$ cat config.mk
export PLATFORM = asap7
export DESIGN_NAME = m65c02_bus_ctrl
export DESIGN_NICKNAME = d
export VERILOG_FILES = /design/src/rtl/m65c02_bus_ctrl_pkg.sv /design/src/rtl/m65c02_bus_ctrl_prio_enc.sv /design/src/rtl/m65c02_bus_ctrl.sv
export SDC_FILE = /design/constraint.sdc
export NUM_CORES = 1
export LEC_CHECK = 0
export BUFFER_PORTS_ARGS = -buffer_cell BUFx4_ASAP7_75t_R
export CAP_MARGIN = 20
export CORE_UTILIZATION = 35
export CORNER = WC
export CTS_CLUSTER_SIZE = 8
export DETAILED_ROUTE_END_ITERATION = 8
export HOLD_SLACK_MARGIN = 3.0
export PLACE_DENSITY = 0.62
export SKIP_CTS_REPAIR_TIMING = 1
export SYNTH_ARGS = -nofsm -noshare
export SYNTH_HDL_FRONTEND = slang
export SYNTH_SLANG_ARGS = --single-unit
$ cat constraint.sdc
# times in ps, capacitances in fF
create_clock -name clk -period 350 [get_ports clk]
set_input_delay 35 -clock clk [delete_from_list [all_inputs] [get_ports clk]]
set_output_delay 35 -clock clk [all_outputs]
set_load 1 [all_outputs]
$ cat src/rtl/m65c02_bus_ctrl_pkg.sv
// Shared encodings for the M65C02 bus controller: core IO_Op codes,
// microcycle numbers and the sequencer state type.
package m65c02_bus_pkg;

  localparam logic [1:0] IO_OP_NONE  = 2'b00;
  localparam logic [1:0] IO_OP_WRITE = 2'b01;
  localparam logic [1:0] IO_OP_READ  = 2'b10;
  localparam logic [1:0] IO_OP_FETCH = 2'b11;

  localparam logic [2:0] MC_SETUP  = 3'd6;
  localparam logic [2:0] MC_ACCESS = 3'd7;
  localparam logic [2:0] MC_END    = 3'd5;
  localparam logic [2:0] MC_IDLE   = 3'd4;

  typedef enum logic [1:0] {
    ST_IDLE  = 2'd0,
    ST_SETUP = 2'd1,
    ST_WAIT  = 2'd2,
    ST_DONE  = 2'd3
  } bus_state_t;

  function automatic logic is_read_op(input logic [1:0] op);
    return (op == IO_OP_READ) || (op == IO_OP_FETCH);
  endfunction

endpackage

$ cat src/rtl/m65c02_bus_ctrl_prio_enc.sv
// Lowest-index-wins priority encoder; multi flags more than one request.
module bus_prio_enc #(
  parameter int unsigned N     = 4,
  parameter int unsigned IDX_W = (N > 1) ? $clog2(N) : 1
) (
  input  logic [N-1:0]     req,
  output logic [IDX_W-1:0] idx,
  output logic             valid,
  output logic             multi
);

  always_comb begin
    idx   = '0;
    valid = 1'b0;
    multi = 1'b0;
    for (int unsigned i = 0; i < N; i++) begin
      if (req[i]) begin
        if (valid) begin
          multi = 1'b1;
        end else begin
          idx   = IDX_W'(i);
          valid = 1'b1;
        end
      end
    end
  end

endmodule

$ cat src/rtl/m65c02_bus_ctrl.sv
// Microcycle-aware bus sequencer between the M65C02 core and N slaves.
// Optional write/read trace of one address when BUS_TRACE_EN is defined.
module m65c02_bus_ctrl
  import m65c02_bus_pkg::*;
#(
  parameter int unsigned       NUM_SLAVES    = 4,
  parameter int unsigned       DATA_W        = 8,
  parameter int unsigned       WAIT_W        = 4,
  parameter logic [DATA_W-1:0] UNMAPPED_DATA = 8'hFF,
  parameter logic [DATA_W-1:0] RESET_DATA    = 8'hEA,
  parameter logic [15:0]       TRACE_ADDR    = 16'h0010
) (
  input  logic                         clk,
  input  logic                         rst_n,
  input  logic [15:0]                  cpu_addr,
  input  logic [DATA_W-1:0]            cpu_do,
  input  logic [1:0]                   cpu_io_op,
  input  logic [2:0]                   cpu_mc,
  output logic [DATA_W-1:0]            cpu_di,
  output logic                         cpu_wait,
  input  logic [NUM_SLAVES-1:0]        cs_vec,
  input  logic [NUM_SLAVES*WAIT_W-1:0] wait_cfg,
  input  logic [NUM_SLAVES*DATA_W-1:0] rdata_flat,
  output logic [NUM_SLAVES-1:0]        slave_we,
  output logic [NUM_SLAVES-1:0]        slave_re,
  output logic [DATA_W-1:0]            wdata,
  output logic                         bus_err
`ifdef BUS_TRACE_EN
  ,
  output logic                         trace_hit,
  output logic [DATA_W-1:0]            trace_wdata,
  output logic [DATA_W-1:0]            trace_rdata,
  output logic                         trace_match
`endif
);

  localparam int unsigned SEL_W = (NUM_SLAVES > 1) ? $clog2(NUM_SLAVES) : 1;

  bus_state_t state_q, state_d;
  logic [SEL_W-1:0]      sel_q, sel_d;
  logic                  valid_q, valid_d;
  logic [1:0]            op_q, op_d;
  logic [DATA_W-1:0]     wdata_q, wdata_d;
  logic [WAIT_W-1:0]     cnt_q, cnt_d;
  logic [DATA_W-1:0]     di_q, di_d;
  logic [NUM_SLAVES-1:0] re_q, re_d;
  logic                  err_q, err_d;

  logic [SEL_W-1:0]  enc_idx;
  logic              enc_valid, enc_multi;
  logic              start, rd_capture;
  logic [WAIT_W-1:0] wait_sel;
  logic [DATA_W-1:0] rdata_sel;

  bus_prio_enc #(.N(NUM_SLAVES), .IDX_W(SEL_W)) u_prio_enc (
    .req   (cs_vec),
    .idx   (enc_idx),
    .valid (enc_valid),
    .multi (enc_multi)
  );

  assign start      = (cpu_mc == MC_SETUP) && (cpu_io_op != IO_OP_NONE);
  assign rd_capture = (state_q == ST_DONE) && (cpu_mc == MC_END) && is_read_op(op_q);
  assign wait_sel   = wait_cfg[enc_idx*WAIT_W +: WAIT_W];
  assign rdata_sel  = rdata_flat[sel_q*DATA_W +: DATA_W];

  always_comb begin
    state_d  = state_q;
    sel_d    = sel_q;
    valid_d  = valid_q;
    op_d     = op_q;
    wdata_d  = wdata_q;
    cnt_d    = cnt_q;
    di_d     = di_q;
    re_d     = '0;
    err_d    = err_q;
    slave_we = '0;
    cpu_wait = 1'b0;

    // SETUP already counts as the first wait cycle, so the counter is
    // decremented on leaving it and DONE is reached after exactly N waits.
    unique case (state_q)
      ST_IDLE: ;
      ST_SETUP: begin
        if ((op_q == IO_OP_WRITE) && valid_q) slave_we[sel_q] = 1'b1;
        cpu_wait = (cnt_q != '0);
        if (cnt_q > WAIT_W'(1)) begin
          state_d = ST_WAIT;
          cnt_d   = cnt_q - WAIT_W'(1);
        end else begin
          state_d = ST_DONE;
          cnt_d   = '0;
        end
      end
      ST_WAIT: begin
        cpu_wait = 1'b1;
        if (cnt_q > WAIT_W'(1)) begin
          cnt_d = cnt_q - WAIT_W'(1);
        end else begin
          state_d = ST_DONE;
          cnt_d   = '0;
        end
      end
      ST_DONE: begin
        if (cpu_mc == MC_END) begin
          if (rd_capture) begin
            di_d = valid_q ? rdata_sel : UNMAPPED_DATA;
            if (valid_q) re_d[sel_q] = 1'b1;
          end
          state_d = ST_IDLE;
        end
      end
      default: state_d = ST_IDLE;
    endcase

    // A new access always wins; one arriving mid-access is a protocol error.
    if (start) begin
      if (state_q != ST_IDLE) err_d = 1'b1;
      if (enc_multi) err_d = 1'b1;
      state_d = ST_SETUP;
      sel_d   = enc_idx;
      valid_d = enc_valid;
      op_d    = cpu_io_op;
      wdata_d = cpu_do;
      cnt_d   = enc_valid ? wait_sel : '0;
    end
  end

  always_ff @(posedge clk) begin
    if (!rst_n) begin
      state_q <= ST_IDLE;
      sel_q   <= '0;
      valid_q <= 1'b0;
      op_q    <= IO_OP_NONE;
      wdata_q <= '0;
      cnt_q   <= '0;
      di_q    <= RESET_DATA;
      re_q    <= '0;
      err_q   <= 1'b0;
    end else begin
      state_q <= state_d;
      sel_q   <= sel_d;
      valid_q <= valid_d;
      op_q    <= op_d;
      wdata_q <= wdata_d;
      cnt_q   <= cnt_d;
      di_q    <= di_d;
      re_q    <= re_d;
      err_q   <= err_d;
    end
  end

  assign cpu_di   = di_q;
  assign slave_re = re_q;
  assign wdata    = wdata_q;
  assign bus_err  = err_q;

`ifdef BUS_TRACE_EN
  logic              tsel_q, tsel_d;
  logic              thit_q, thit_d;
  logic [DATA_W-1:0] twdata_q, twdata_d;
  logic [DATA_W-1:0] trdata_q, trdata_d;

  always_comb begin
    tsel_d   = tsel_q;
    thit_d   = thit_q;
    twdata_d = twdata_q;
    trdata_d = trdata_q;
    if (start) begin
      tsel_d = (cpu_addr == TRACE_ADDR);
      if ((cpu_io_op == IO_OP_WRITE) && enc_valid && (cpu_addr == TRACE_ADDR)) begin
        thit_d   = 1'b1;
        twdata_d = cpu_do;
      end
    end
    if (rd_capture && tsel_q) trdata_d = di_d;
  end

  always_ff @(posedge clk) begin
    if (!rst_n) begin
      tsel_q   <= 1'b0;
      thit_q   <= 1'b0;
      twdata_q <= '0;
      trdata_q <= '0;
    end else begin
      tsel_q   <= tsel_d;
      thit_q   <= thit_d;
      twdata_q <= twdata_d;
      trdata_q <= trdata_d;
    end
  end

  assign trace_hit   = thit_q;
  assign trace_wdata = twdata_q;
  assign trace_rdata = trdata_q;
  assign trace_match = (twdata_q == trdata_q);
`endif

  logic unused_ok;
  assign unused_ok = ^{MC_ACCESS, MC_IDLE
`ifndef BUS_TRACE_EN
                       , cpu_addr, TRACE_ADDR
`endif
                      };

endmodule

==> results_dict.tcl <==
set metrics [dict create \
    clockBufferDepth 2 \
    grt_pass1_wl_mm 1.131 \
    clkLatencyLatePin_ps 78 \
    synth_top_area_share_pct 31.19 \
    core_um2 81.79 \
    fin_crit_ps 386.8 \
    status "complete, but fails checks" \
    yosysWarningCount 1 \
    tightest_slew_ps 93.53 \
    seqPwrFrac_pct 38.1 \
    power.switching_uw 67.43 \
    path_clk_slew_ps 50 \
    hpwl_um 573.4 \
    cts-root-buf "BUFx2" \
    track_usage_pct 6.994 \
    place_congestion 0.5340 \
    wl_um 732 \
    vias 2515 \
    die-area_um2 126.5 \
    antenna_left 0 \
    cpPeakStageDelay_ps 109 \
    final-setup-viol-count 10 \
    crit_cells 4 \
    clock_skew_ps 8.451 \
    hold_depth 2 \
    critPathRequiredTime_ps 315 \
    clkSinkCount 32 \
    ir_worst_vdd_v 0.002246 \
    path_delay_family "flip-flops" \
    area.growth.synth_to_final_pct 43.71 \
    hold_class "in -> reg" \
    dp_cells 411 \
    wl_m2_um 318 \
    route.m3.wl_um 289 \
    drtIter0Drc 48 \
    die_w_um 11.25 \
    finalCritPeriodShare_pct 110.5 \
    crit_chain "INVx1 -> AND4x2 -> AND3x1 -> BUFx4f" \
    worstPathArrival_ps 352 \
    wl_m4_um 102 \
    drt_pass1_iterations 3 \
    endpoint_kind "output pin" \
    p_int_uw 186.5 \
    post-route-util_pct 52.57 \
    failed_checks "negative setup slack" \
    clock.fmax_ghz 2.586 \
    h-tree-depth 2 \
    hold_slack_ps 9.708 \
    port_buffers 92 \
    wire_per_inst_um 1.714 \
    diodes 0 \
    swShare_pct 26.49 \
    slew_viol_final 0 \
    cts_buffers 5 \
    cp.buffers_inverters 2 \
    finalHoldViolations 0 \
    pwr-share-comb_pct 32.4 \
    rsz0062_at_grt "true" \
    vias_per_cell 5.890 \
    die_h_um 11.25 \
    critical_path_class "reg -> out" \
    syn_nets 347 \
    startpoint_type "flop" \
    fin_tns_setup_ps -214.0 \
    pwr-share-clk_pct 29.5 \
    synthDistinctLibCells 30 \
    grt_pass1_vias 2421 \
    yosys-top-cells-area "DFFHQNx1, OA211x2, INVx1, BUFx2, NAND2x1" \
    ys_ff_latch 32 \
    fillers 459 \
    nNetsFinal 443 \
    final_cell_area_um2 43.00 \
    place_area_um2 40.43 \
    syn_avg_cell_area_um2 0.1133 \
    drive_above_1_share_pct 54.02 \
    start_util_pct 36.58 \
    syn_inst 264 \
    critPathSlowestCell "DFFHQNx1" \
    maxSlewHeadroom_pct 70.77 \
    seq_area_um2 9.331 \
    path_max_fanout 4 \
    num_rows 33 \
    fin_cells 427 \
    timing.final.ws_setup_ps -36.77 \
    p_leak_nw 624.7 \
    grt_max_degree 29 \
    route.detailed.drc 0 \
    multi_input_area_um2 16.75 \
    reg2regPathDepth 7 \
    overflow 0 \
    yosysSeqAreaShare_pct 31.19 \
    synth_area_um2 29.92 \
    ios 109 \
    cts_tree "done" \
    cap_violations 0 \
    p_per_area_nw_per_um2 5921 \
    yosys.area.top_type "DFFHQNx1" \
]
[layout by cell type (no fill, tap or decap), drive strengths merged]
master / count
OAI21: 7
NOR3: 1
BUF: 125
OA33: 1
INV: 45
AND2: 2
NAND2: 19
NAND3: 1
AO21: 15
AO22: 4
AOI21: 2
AND3: 15
OR5: 1
XNOR2: 2
OA211: 22
MAJ: 1
OR2: 17
OR3: 7
OR4: 2
OA31: 1
AO32: 3
AO221: 6
NOR2: 9
DFFHQN: 32
AND4: 8
OA21: 13
[power by group through the flow]
stage	clock (mW)	sequential, mW	combinational, mW
after floorplan	0	0.101	0.0519
after global placement	0	0.101	0.0743
after detailed placement	0	0.101	0.0748
after CTS	0.0768	0.0977	0.0750
after global routing	0.0791	0.0973	0.0866
final	0.0751	0.0969	0.0825
[registers in the layout (all words and copies together) (netlist names)]
name / cells
op_q: 2
sel_q: 2
bus_err: 1
state_q: 2
cpu_di: 8
slave_re: 4
cnt_q: 4
wdata: 8
valid_q: 1
[path summary, 6_finish.rpt]
check / slack [ps] / startpoint / end
min reg2reg: 100 / cpu_di[3] / cpu_di[3]
max: -37 / state_q[0] / slave_we[1]
max reg2reg: -25 / state_q[1] / cnt_q[1]
min: 10 / rst_n / cpu_di[7]
[per-layer routing]
metal	track usage (%)	vias up	share of wire, %
M1	-	1079	-
M2	17.33	1274	43
M3	11.74	136	39
M4	3.648	26	14
M5	1.776	0	3.0
M6	0	0	0
M7	0	-	0
[synthesized netlist by cell type]
cell type	count
OR3x1	7
AO32x1	3
OAI21x1	7
AO221x1	6
AO22x1	4
OR4x2	1
NOR3x1	1
AOI21x1	2
OA211x2	22
OR5x2	1
AND3x1	15
NAND2x1	19
OA31x2	1
AND2x2	2
BUFx2	24
INVx1	44
NOR2x1	9
MAJx2	1
NAND3x1	1
AND4x1	8
OR2x2	17
OA33x2	1
BUFx6f	2
OR4x1	1
AO21x1	15
DFFHQNx1	32
OA21x2	13
XNOR2x2	1
XNOR2x1	1
BUFx3	3
[layout make-up]
| class | count | share of cell area [%] |
|---|---|---|
| multi-input combinational | 159 | 38.96 |
| sequential | 32 | 21.70 |
| inverter | 44 | 4.476 |
| clock inverter | 1 | 0.1695 |
| clock buffer | 7 | 2.340 |
| tap | 66 | 4.476 |
| timing repair buffer | 118 | 27.87 |
[kinds of logic (layout without fill, tap and decap cells)]
| group | after synthesis | after routing | synth area share (%) |
|---|---|---|---|
| and+or+nand+nor | 82 | 82 | 25.15 |
| AOI/OAI and AO/OA | 74 | 74 | 27.97 |
| adders and majority gates | 1 | 1 | 0.4386 |
| buffers and inverters | 73 | 170 | 14.13 |
| DFF | 32 | 32 | 31.19 |
| xor gates and xnor gates | 2 | 2 | 1.121 |
[metrics by stage]
| step | worst slack [ps] | total power, mW |
|---|---|---|
| final | -36.77 | 0.2546 |
| after global routing | -49.43 | 0.2629 |
| after CTS | -50.12 | 0.2496 |
| after detailed placement | 6.638 | 0.1763 |
| after global placement | 8.271 | 0.1757 |
| after floorplan | -36.46 | 0.1529 |
(Power assumes the default switching activity.)
